[config.mk]
export PLATFORM = asap7
export DESIGN_NAME = memory_access_ctrl
export DESIGN_NICKNAME = d
export VERILOG_FILES = /design/src/rtl/memory_access_ctrl_pkg.sv /design/src/rtl/memory_access_ctrl.sv
export SDC_FILE = /design/constraint.sdc
export NUM_CORES = 1
export LEC_CHECK = 0
export BUFFER_PORTS_ARGS = -buffer_cell BUFx2_ASAP7_75t_R
export CAP_MARGIN = 20
export CORE_MARGIN = 1
export CORE_UTILIZATION = 40
export CORNER = BC
export DETAILED_ROUTE_END_ITERATION = 8
export HOLD_SLACK_MARGIN = 12.0
export PLACE_DENSITY = 0.69
export SYNTH_ARGS = -nofsm -noshare
export SYNTH_HDL_FRONTEND = slang
export SYNTH_SLANG_ARGS = --single-unit
export TNS_END_PERCENT = 10
[constraint.sdc]
# times in ps, capacitances in fF
create_clock -name i_CLK -period 314 [get_ports i_CLK]
set_input_delay 15.7 -clock i_CLK [delete_from_list [all_inputs] [get_ports i_CLK]]
set_output_delay 15.7 -clock i_CLK [all_outputs]
set_load 2 [all_outputs]
[src/rtl/memory_access_ctrl_pkg.sv]
// Shared pipeline definitions for the memory stage: MemtoReg encodings, FSM states, timeout default.
// Latency: none (types and constants only).
// Backpressure: none (types and constants only).
package memory_access_ctrl_pkg;

  // Result-select encodings carried in MemtoRegM
  localparam logic [1:0] MEMTOREG_ALU = 2'b00;
  localparam logic [1:0] MEMTOREG_MEM = 2'b01;
  localparam logic [1:0] MEMTOREG_PC4 = 2'b10;

  // Memory-stage controller states
  typedef logic [1:0] state_t;
  localparam state_t ST_IDLE = 2'd0;
  localparam state_t ST_BUSY = 2'd1;
  localparam state_t ST_DONE = 2'd2;

  // Cycles allowed in BUSY without an ack before the access is abandoned
  localparam int DEFAULT_TIMEOUT_CYCLES = 16;

endpackage

[src/rtl/memory_access_ctrl.sv]
// Memory-stage controller: turns EX/MEM load/store into a req/ack data-memory access, flags misalign/timeout.
// Latency: 3 cycles per access with ack on the first BUSY cycle, +1 per extra ack-wait cycle; 2 cycles on misalign.
// Backpressure: o_StallM freezes the upstream pipeline from the issuing IDLE cycle until DONE; memory paces via i_DMemAck.
module memory_access_ctrl
  import memory_access_ctrl_pkg::*;
#(
  parameter int DATA_WIDTH     = 32,
  parameter int ADDRESS_WIDTH  = 32,
  parameter int TIMEOUT_CYCLES = DEFAULT_TIMEOUT_CYCLES,
  parameter int CNT_WIDTH      = 5
) (
  input  logic                     i_CLK,
  input  logic                     i_RST,
  input  logic [DATA_WIDTH-1:0]    i_ALUOutM,
  input  logic [DATA_WIDTH-1:0]    i_WriteDataM,
  input  logic                     i_MemWriteM,
  input  logic [1:0]               i_MemtoRegM,
  input  logic                     i_ErrClr,
  input  logic                     i_DMemAck,
  input  logic [DATA_WIDTH-1:0]    i_DMemRData,
  output logic                     o_DMemReq,
  output logic                     o_DMemWe,
  output logic [ADDRESS_WIDTH-1:0] o_DMemAddr,
  output logic [DATA_WIDTH-1:0]    o_DMemWData,
  output logic                     o_StallM,
  output logic [DATA_WIDTH-1:0]    o_ReadDataM,
  output logic                     o_BusErr
);

  state_t               state_q;
  state_t               state_d;
  logic [CNT_WIDTH-1:0] cnt_q;

  logic mem_op;
  logic aligned;
  logic issue;
  logic misalign_hit;
  logic ack_hit;
  logic timeout_hit;

  // A store takes priority when both store and load are flagged
  assign mem_op       = i_MemWriteM | (i_MemtoRegM == MEMTOREG_MEM);
  assign aligned      = (i_ALUOutM[1:0] == 2'b00);
  assign issue        = (state_q == ST_IDLE) && mem_op && aligned;
  assign misalign_hit = (state_q == ST_IDLE) && mem_op && !aligned;
  // Ack is only meaningful while an access is outstanding
  assign ack_hit      = (state_q == ST_BUSY) && i_DMemAck;
  assign timeout_hit  = (state_q == ST_BUSY) && !i_DMemAck &&
                        (cnt_q == CNT_WIDTH'(TIMEOUT_CYCLES - 1));

  // State register
  always_ff @(posedge i_CLK) begin
    if (i_RST) state_q <= ST_IDLE;
    else       state_q <= state_d;
  end

  // Next-state: misaligned ops skip BUSY, DONE always returns to IDLE
  always_comb begin
    state_d = state_q;
    case (state_q)
      ST_IDLE: if (mem_op) state_d = aligned ? ST_BUSY : ST_DONE;
      ST_BUSY: if (ack_hit || timeout_hit) state_d = ST_DONE;
      ST_DONE: state_d = ST_IDLE;
      default: state_d = ST_IDLE;
    endcase
  end

  // Stall from the issuing cycle through BUSY; released in DONE so the pipeline advances
  always_comb begin
    o_StallM = 1'b0;
    case (state_q)
      ST_IDLE: o_StallM = mem_op;
      ST_BUSY: o_StallM = 1'b1;
      default: o_StallM = 1'b0;
    endcase
  end

  // Ack-wait counter, cleared while idle and advanced on every unacked BUSY cycle
  always_ff @(posedge i_CLK) begin
    if (i_RST)                             cnt_q <= '0;
    else if (state_q == ST_IDLE)           cnt_q <= '0;
    else if (state_q == ST_BUSY && !i_DMemAck) cnt_q <= cnt_q + CNT_WIDTH'(1);
  end

  // Request port: captured at issue, held stable until ack or timeout
  always_ff @(posedge i_CLK) begin
    if (i_RST) begin
      o_DMemReq   <= 1'b0;
      o_DMemWe    <= 1'b0;
      o_DMemAddr  <= '0;
      o_DMemWData <= '0;
    end else if (issue) begin
      o_DMemReq   <= 1'b1;
      o_DMemWe    <= i_MemWriteM;
      o_DMemAddr  <= ADDRESS_WIDTH'(i_ALUOutM);
      o_DMemWData <= i_WriteDataM;
    end else if (ack_hit || timeout_hit) begin
      o_DMemReq   <= 1'b0;
    end
  end

  // Load result: memory data on a load ack, zero on any error, otherwise held
  always_ff @(posedge i_CLK) begin
    if (i_RST)                      o_ReadDataM <= '0;
    else if (misalign_hit || timeout_hit) o_ReadDataM <= '0;
    else if (ack_hit && !o_DMemWe)  o_ReadDataM <= i_DMemRData;
  end

  // Sticky bus error; a new error beats a simultaneous clear
  always_ff @(posedge i_CLK) begin
    if (i_RST)                            o_BusErr <= 1'b0;
    else if (misalign_hit || timeout_hit) o_BusErr <= 1'b1;
    else if (i_ErrClr)                    o_BusErr <= 1'b0;
  end

endmodule
==> flow_metrics.py, run 1 <==
metrics = {
    "clock_network": {
        "cts_root_buf": "BUFx4",
        "cts_tree": "done",
        "clk_pin_slew_ps": 22,
        "cts_buffers": 9,
        "cts.htree.levels": 3,
        "cts_setup_buffers": 0,
        "clock-sinks": 106,
        "max-clock-path-buffers": 2,
        "clk_latency_ps": 49,
    },
    "power": {
        "seqPwrFrac_pct": 48.0,
        "cellPowerDensity_nw_per_um2": 11200,
        "power_switching_mw": 0.284,
        "combPwrFrac_pct": 23.0,
        "clock_power_share_pct": 29.1,
        "p_leak_nw": 64.7,
        "irDropWorstVdd_mv": 3.85,
        "swShare_pct": 24.9,
        "intPower_mw": 0.860,
        "p_total_mw": 1.14,
    },
    "synthesis": {
        "synth_area_leaders": "DFFHQNx1 49%, OA211x2 18%, AO21x1 9.1%, INVx1 7.3%, NAND2x1 4.7%",
        "synth_nets": 584,
        "synth_compound_area_share_pct": 28.9,
        "synth_area_sq_um": 62.7,
        "synth_comb_area_leader": "compound AO/OA/AOI/OAI gates",
        "synthCells": 481,
        "yosys.area.top_type_share_pct": 49.3,
        "synth-seq-area-share_pct": 49.3,
        "yosys.area_share.simple_pct": 8.47,
        "ys_types": 25,
        "post-synth-top-area-cell": "DFFHQNx1",
        "ys_warn_count": 1,
        "synth_fa_ha_area_share_pct": 0,
        "synth_xor_xnor_area_share_pct": 0.768,
        "ys_ff_latch": 106,
        "synth_area_per_cell_sq_um": 0.130,
    },
    "detailed_routing": {
        "drt-pass1-iter-count": 4,
        "wire_per_inst_um": 1.73,
        "route.antenna.remaining_nets": 0,
        "vias": 6384,
        "vias_per_cell": 6.02,
        "route.detailed.drc": 0,
        "drt-initial-drc-count": 192,
        "drt_wl_total_um": 1840,
    },
    "timing": {
        "rsz0062_at_grt": "false",
        "slew_violations": 0,
        "tns_ps": 0,
        "worst_pin_slew_ps": 143,
        "period_share_pct": 77.9,
        "max_freq_ghz": 4.09,
        "finalSetupViolations": 0,
        "slew-limit-headroom_pct": 55.3,
        "period_minus_slack_ps": 245,
        "skew_ps": 3.44,
        "whs_ps": 19.2,
        "timing.final.hold_violations": 0,
    },
    "critical_path": {
        "crit_path_start": "state_q[1]",
        "cp_max_fo": 29,
        "r2r-start": "state_q[1]",
        "cp_cell_sequence": "INVx2, OR4x2, BUFx6f, NAND2x1, OA211x2, BUFx2",
        "path_class": "reg -> reg",
        "crit_path_start_kind": "flop",
        "cp_slowest_cell": "OR4x2",
        "endpoint_kind": "flop",
        "cp.arrival_ps": 286,
        "cpPeakStageDelay_ps": 67,
        "cp.required_ps": 355,
    },
    "run_status": {
        "status": "finished, final reports clean",
    },
    "flow_run": {
        "cap_violations": 0,
    },
    "die": {
        "core-area_sq_um": 155,
        "die-area_sq_um": 211,
        "io-pin-count": 203,
        "die_h_um": 14.5,
        "rows": 46,
        "dieWidth_um": 14.5,
        "initial_core_util_pct": 40.5,
    },
    "layout": {
        "register_area_sq_um": 30.9,
        "nFillCells": 729,
        "layout-drive-gt1-share_pct": 66.1,
        "diodes": 0,
        "nNetsFinal": 1066,
        "syn_to_final_growth_pct": 62.7,
        "multi_input_area_sq_um": 24.0,
    },
    "global_route": {
        "grt_pass1_wl_um": 2590,
        "grt_overflow_total": 0,
        "grt_usage_pct": 9.45,
        "grt_pass1_vias": 5676,
        "grt_start_max_net_pins": 64,
    },
    "worst_hold_path": {
        "hp-class": "in -> reg",
        "min_from": "i_ALUOutM[0]",
    },
    "placement": {
        "port_buffers": 202,
        "detailed_place_hpwl_um": 1120,
        "gp_congestion": 0.557,
    },
}
path summary, 6_finish.rpt:
check        slack (ps)  depth (start not counted)        endpoint
max                  69                          6  o_ReadDataM[9]
min                  19                          4      state_q[1]
max reg2reg          69                          6  o_ReadDataM[9]
min reg2reg          38                          1   o_DMemAddr[0]
per-layer routing:
| metal | track usage (%) | wire (um) | vias to the layer above | share of wire, % |
|---|---|---|---|---|
| M1 | - | - | 2559 | - |
| M2 | 18.0 | 597 | 3234 | 32 |
| M3 | 19.8 | 952 | 430 | 52 |
| M4 | 2.55 | 150 | 161 | 8.2 |
| M5 | 5.65 | 139 | 0 | 7.6 |
| M6 | 0 | 0 | 0 | 0 |
| M7 | 0 | 0 | - | 0 |
power by group through the flow:
stage | logic, mW | clock network (mW) | registers [mW]
4_1_cts | 0.221 | 0.338 | 0.549
2_1_floorplan | 0.122 | 0 | 0.568
3_5_place_dp | 0.181 | 0 | 0.569
5_1_grt | 0.273 | 0.348 | 0.550
3_3_place_gp | 0.179 | 0 | 0.569
6_report | 0.263 | 0.333 | 0.549
flip-flops by register name (all words and copies together) (netlist names):
register	flops
cnt_q	5
o_BusErr	1
o_DMemAddr	32
o_DMemReq	1
o_DMemWData	32
o_DMemWe	1
o_ReadDataM	32
state_q	2
stage by stage:
stage	cells	setup WS [ps]	area, sq um	util [%]
2_1_floorplan	481	132	62.7	-
3_3_place_gp	744	93.6	78.0	50.3
3_5_place_dp	744	88.6	78.0	50.3
4_1_cts	913	79.5	91.2	58.9
5_1_grt	1060	66.0	102	65.8
6_report	1060	69.3	102	65.8
synth_stat cells, drive strengths merged:
cell type,count
AND2,4
AND3,5
AND4,1
AND5,1
AO21,65
AO22,1
AO221,1
AO32,1
AOI21,2
AOI221,1
BUF,39
DFFHQN,106
INV,107
NAND2,34
NOR2,4
NOR3,1
OA21,3
OA211,97
OR3,1
OR4,3
OR5,1
XNOR2,3
logic make-up (layout without fill, tap and decap cells):
family	Yosys count	in the layout
and+or+nand+nor	55	55
DFF	106	106
xor gates and xnor gates	3	3
AOI/OAI and AO/OA	171	171
buffers and inverters	146	633
area by class of cell:
cell class | count | area share [%]
Inverter | 107 | 4.63
Tap cell | 92 | 2.63
Multi-Input combinational cell | 229 | 23.5
Timing Repair Buffer | 510 | 36.8
Clock inverter | 2 | 0.143
Clock buffer | 14 | 1.93
Sequential cell | 106 | 30.3
critical path: cells and delay by family, from the launching register on:
family / cells / cell delay (ps)
AO/OA/AOI/OAI: 1 / 20
buffers and inverters: 3 / 62
flip-flops: 1 / 60
AND/OR/NAND/NOR: 2 / 79
repair_timing:
action	CTS	global route
endpoints found under the hold margin	104	51
hold buffers	153	147
gates resized for setup	0	0
layout by cell type, fill, tap and decap left out, types with 3 or more instances in the layout:
cell / netlist / layout
BUFx2: 24 / 502
OA211x2: 97 / 97
AND2x2: 4 / 4
BUFx6f: 0 / 4
AO21x1: 65 / 65
NAND2x1: 34 / 33
BUFx12: 0 / 4
XNOR2x2: 3 / 3
NOR2x1: 4 / 4
INVx1: 104 / 104
BUFx3: 13 / 4
BUFx4: 0 / 9
DFFHQNx1: 106 / 106
AND3x1: 5 / 5
OA21x2: 3 / 3
INVx2: 3 / 3
Note: power is estimated with default switching activity, not from simulation.
==> inputs of run 2 (changes only) <==
==> constraint.sdc (replaced) <==
# times in ps, capacitances in fF
create_clock -name i_CLK -period 246 [get_ports i_CLK]
set_input_delay 12.3 -clock i_CLK [delete_from_list [all_inputs] [get_ports i_CLK]]
set_output_delay 12.3 -clock i_CLK [all_outputs]
set_load 2 [all_outputs]
==> run 2 against run 1 <==
  * Count of clock-buffer cells in the layout grew 2
  * Sequential share of layout area shrank 0.25 points
  * Clock power grew 54%
  * Critical path depth is the same
  * Combinational power grew 29%
  * Total power grew 36%
  * Sequential power grew 28%
  * Global-route usage grew 0.050 points
==> flow_metrics.py, run 2 (same netlist as run 1, synthesis figures left out) <==
metrics = {
    "run_status": {
        "status": "finished, final reports clean",
    },
    "detailed_routing": {
        "routedLengthm2_um": 592,
        "route.detailed.drc": 0,
        "route.antenna.remaining_nets": 0,
        "wl_m3_um": 1010,
        "wire_per_inst_um": 1.80,
        "m4_length_um": 169,
        "drt-initial-drc-count": 194,
        "vias_per_cell": 6.15,
        "drt_wl_total_um": 1910,
        "drt-pass1-iter-count": 3,
        "vias": 6543,
    },
    "clock_network": {
        "cts_buffers": 9,
        "clk_pin_slew_ps": 23,
        "clock-sinks": 106,
        "cts_root_buf": "BUFx4",
        "clk_latency_ps": 50,
        "cts.htree.levels": 3,
        "cts_tree": "done",
        "ctsHoldBuffers": 154,
        "cts_setup_buffers": 0,
        "cts_resized": 0,
        "max-clock-path-buffers": 2,
    },
    "layout": {
        "layout-drive-gt1-share_pct": 66.3,
        "diodes": 0,
        "syn_to_final_growth_pct": 64.0,
        "reg_top3": "o_DMemAddr (32), o_DMemWData (32), o_ReadDataM (32)",
        "final_common_cell": "BUFx2",
        "nNetsFinal": 1070,
        "nFillCells": 698,
        "instances_no_fill": 1064,
        "final_cell_mix": "505 x BUFx2, 106 x DFFHQNx1, 104 x INVx1, 97 x OA211x2, 65 x AO21x1",
    },
    "timing": {
        "tns_ps": 0,
        "slew-limit-headroom_pct": 63.0,
        "skew_ps": 3.47,
        "finalSetupViolations": 0,
        "worst_slack_ps": 26.4,
        "rsz0062_at_grt": "false",
        "worst_pin_slew_ps": 118,
        "period_share_pct": 89.3,
        "timing.final.hold_violations": 0,
        "whs_ps": 15.0,
        "period_minus_slack_ps": 220,
        "slew_violations": 0,
        "max_freq_ghz": 4.55,
    },
    "power": {
        "p_leak_nw": 65.5,
        "cellPowerDensity_nw_per_um2": 15100,
        "irDropWorstVdd_mv": 5.27,
    },
    "critical_path": {
        "r2r-start": "state_q[1]",
        "cp_slowest_cell": "DFFHQNx1",
        "crit_path_start_kind": "flop",
        "cp.arrival_ps": 262,
        "r2r-end": "o_ReadDataM[5]",
        "path_class": "reg -> reg",
        "cp_max_fo": 47,
        "endpoint_kind": "flop",
        "cp_cell_sequence": "INVx2, OR4x2, BUFx6f, NAND2x1, OA211x2, BUFx2",
        "r2r_slack_ps": 26,
        "cp.required_ps": 288,
        "r2r_cells": 6,
        "cpPeakStageDelay_ps": 61,
    },
    "placement": {
        "port_buffers": 202,
        "detailed_place_hpwl_um": 1100,
        "pre_cts_slack_ps": 45.8,
        "gp_congestion": 0.563,
        "dp_cells": 746,
    },
    "die": {
        "rows": 46,
        "io-pin-count": 203,
        "initial_core_util_pct": 40.5,
        "die-area_sq_um": 211,
        "dieWidth_um": 14.5,
        "die_h_um": 14.5,
        "core-area_sq_um": 155,
    },
    "global_route": {
        "grt_start_max_net_pins": 60,
        "grt_usage_pct": 9.50,
        "grt_pass1_vias": 5652,
        "grt_pass1_wl_um": 2590,
        "grt_overflow_total": 0,
    },
    "worst_hold_path": {
        "hp-class": "in -> reg",
        "min_path_cells": 5,
        "min_to": "o_DMemReq",
        "min_from": "i_DMemAck",
    },
    "flow_run": {
        "cap_violations": 0,
    },
}
[run 2: layout make-up]
type	count	area, sq um	area share [%]
timing repair buffer	514	37.8	36.8
sequential	106	30.9	30.1
multi-input combinational	229	24.0	23.3
inverter	107	4.72	4.60
clock buffer	16	2.68	2.61
tap	92	2.68	2.61
[run 2: routing by layer]
| layer | GRT usage [%] | share of wire [%] | up-vias |
|---|---|---|---|
| M5 | 5.04 | 7.2 | 0 |
| M4 | 3.00 | 8.8 | 161 |
| M1 | - | - | 2567 |
| M2 | 18.1 | 31 | 3358 |
| M3 | 20.1 | 53 | 457 |
| M7 | 0 | 0 | - |
| M6 | 0 | 0 | 0 |
[run 2: worst max-delay path: cells and delay by family (launching register included)]
family	cells	cell delay (ps)
simple gates	2	54
compound gates	1	22
flops	1	61
buf+inv	3	51
[run 2: per-stage QoR]
stage | instance area [sq um] | utilization (%) | total power, mW
floorplan | 62.7 | - | 0.880
global placement | 78.1 | 50.4 | 0.955
detailed placement | 78.1 | 50.4 | 0.958
CTS | 92.0 | 59.4 | 1.50
global route | 103 | 66.3 | 1.59
finish | 103 | 66.3 | 1.55
[run 2: worst max path at each step]
stage,endpoint,startpoint
2_1_floorplan,o_ReadDataM[10],state_q[0]
3_3_place_gp,o_ReadDataM[4],state_q[0]
3_5_place_dp,o_ReadDataM[9],state_q[0]
4_1_cts,o_ReadDataM[1],state_q[0]
5_1_grt,o_ReadDataM[18],state_q[0]
6_report,o_ReadDataM[5],state_q[1]
[run 2: where the power goes]
part	internal, mW	total (mW)	leakage [nW]	switching (mW)
registers	0.688	0.701	17.4	0.0124
clock network	0.292	0.512	2.41	0.220
logic	0.199	0.339	45.7	0.140
total	1.18	1.55	65.5	0.372
==> inputs of run 3 (changes only) <==
--- a/config.mk
+++ b/config.mk
@@ -7,6 +7,7 @@
 export LEC_CHECK = 0
 export BUFFER_PORTS_ARGS = -buffer_cell BUFx2_ASAP7_75t_R
 export CAP_MARGIN = 20
+export CORE_ASPECT_RATIO = 0.8
 export CORE_MARGIN = 1
 export CORE_UTILIZATION = 40
 export CORNER = BC
==> run 3 against run 2 <==
  * Worst setup slack improved by 2.0 ps
  * First-iteration DRC count fell by 11%
  * Non-clock buffer count fell by 3
  * Maximum frequency rose by 0.94%
  * Total power fell by 6.1%
  * Critical endpoint is now o_ReadDataM[3]
==> flow_metrics.py, run 3 (same netlist as run 1, synthesis figures left out) <==
metrics = {
    "die": {
        "io-pin-count": 203,
        "die_h_um": 13.2,
        "dieWidth_um": 16.0,
        "rows": 41,
        "initial_core_util_pct": 40.6,
        "die-area_sq_um": 211,
        "core-area_sq_um": 154,
    },
    "clock_network": {
        "cts_root_buf": "BUFx4",
        "clk_pin_slew_ps": 23,
        "cts_tree": "done",
        "cts_buffers": 9,
        "cts.htree.levels": 3,
        "max-clock-path-buffers": 2,
        "clk_latency_ps": 50,
        "cts_setup_buffers": 0,
        "clock-sinks": 106,
    },
    "critical_path": {
        "path_class": "reg -> reg",
        "r2r-end": "o_ReadDataM[3]",
        "r2r-start": "state_q[1]",
        "crit_path_start_kind": "flop",
        "cp.arrival_ps": 261,
        "cp_max_fo": 36,
        "r2r_slack_ps": 28,
        "endpoint_kind": "flop",
        "r2r_cells": 6,
        "cp.required_ps": 289,
    },
    "detailed_routing": {
        "wire_per_inst_um": 1.74,
        "vias": 6504,
        "route.antenna.remaining_nets": 0,
        "wl_m3_um": 953,
        "drt-pass1-iter-count": 3,
        "drt-initial-drc-count": 172,
        "vias_per_cell": 6.19,
        "m4_length_um": 162,
        "routedLengthm2_um": 594,
        "route.detailed.drc": 0,
        "drt_wl_total_um": 1830,
    },
    "timing": {
        "slew_violations": 0,
        "max_freq_ghz": 4.60,
        "finalSetupViolations": 0,
        "period_minus_slack_ps": 218,
        "skew_ps": 2.95,
        "rsz0062_at_grt": "false",
        "slew-limit-headroom_pct": 58.9,
        "period_share_pct": 88.4,
        "timing.final.hold_violations": 0,
        "tns_ps": 0,
        "worst_pin_slew_ps": 131,
    },
    "placement": {
        "detailed_place_hpwl_um": 1110,
        "port_buffers": 202,
        "gp_congestion": 0.550,
        "placed_area_sq_um": 77.7,
        "dp_cells": 735,
    },
    "global_route": {
        "grt_usage_pct": 9.32,
        "grt_pass1_vias": 5562,
        "grt_pass1_wl_um": 2610,
        "grt_start_max_net_pins": 60,
        "grt_overflow_total": 0,
    },
    "worst_hold_path": {
        "hp-class": "in -> reg",
        "min_from": "i_DMemAck",
        "min_to": "o_DMemReq",
        "min_path_cells": 5,
    },
    "power": {
        "cellPowerDensity_nw_per_um2": 14300,
        "irDropWorstVdd_mv": 5.84,
        "p_leak_nw": 64.4,
        "p_total_mw": 1.46,
    },
    "layout": {
        "multi_input_area_sq_um": 24.0,
        "syn_to_final_growth_pct": 62.1,
        "reg_top3": "o_DMemAddr (32), o_DMemWData (32), o_ReadDataM (32)",
        "stdcell_area_sq_um": 102,
        "nNetsFinal": 1067,
        "utilization_pct": 65.9,
        "nFillCells": 684,
        "instances_no_fill": 1051,
        "diodes": 0,
        "register_area_sq_um": 30.9,
        "final_cell_mix": "502 x BUFx2, 106 x DFFHQNx1, 104 x INVx1, 97 x OA211x2, 65 x AO21x1",
        "final_common_cell": "BUFx2",
        "layout-drive-gt1-share_pct": 66.2,
    },
    "run_status": {
        "status": "finished, final reports clean",
    },
    "flow_run": {
        "cap_violations": 0,
    },
}
[run 3: changes by cell type in the layout (fill, tap and decap cells not counted), sizes merged]
cell	before	now
BUF	530	523
INV	107	111
[run 3: worst max-delay path, cell delays in order (launching register included)]
cell and delay, ps:
DFFHQNx1 61, INVx2 15, OR4x2 34, BUFx3 33
NAND2x1 18, OA211x2 22, BUFx2 13
[run 3: routing by layer]
layer | vias to the layer above | track usage (%) | share of wire [%]
M1 | 2561 | - | -
M2 | 3310 | 19.3 | 32
M3 | 486 | 18.7 | 52
M4 | 147 | 3.38 | 8.8
M5 | 0 | 4.37 | 6.7
M6 | 0 | 0 | 0
M7 | - | 0 | 0
[run 3: worst max path at each step]
| stage | to | from | slack (ps) | cells after the start |
|---|---|---|---|---|
| after floorplan | o_ReadDataM[10] | state_q[0] | 64 | 5 |
| after global placement | o_ReadDataM[4] | state_q[1] | 50 | 5 |
| after detailed placement | o_ReadDataM[6] | state_q[1] | 46 | 5 |
| after CTS | o_ReadDataM[17] | state_q[1] | 37 | 6 |
| after global routing | o_ReadDataM[9] | state_q[1] | 23 | 6 |
| final | o_ReadDataM[3] | state_q[1] | 28 | 6 |
[run 3: metrics by stage]
step | worst slack, ps | hold WS (ps)
3_3_place_gp | 50.1 | 25.9
2_1_floorplan | 63.9 | 7.03
3_5_place_dp | 46.3 | 26.0
6_report | 28.5 | 15.0
5_1_grt | 23.3 | 12.4
4_1_cts | 37.2 | -21.4
[run 3: repair_timing]
action | in CTS | in global routing
endpoints found under the setup margin | 0 | 0
gates resized for setup | 0 | 0
hold buffers | 151 | 149
endpoints found under the hold margin | 104 | 53
[run 3: cell type report]
type | count | share of cell area, %
timing repair buffer | 511 | 36.9
clock buffer | 12 | 1.68
inverter | 107 | 4.65
tap | 82 | 2.35
clock inverter | 4 | 0.344
sequential | 106 | 30.4
multi-input combinational | 229 | 23.6
[run 3: report_power, final]
group	internal, mW	switching [mW]	leakage, nW
Combinational	0.198	0.137	45.4
Clock	0.190	0.231	1.72
Sequential	0.688	0.0122	17.4
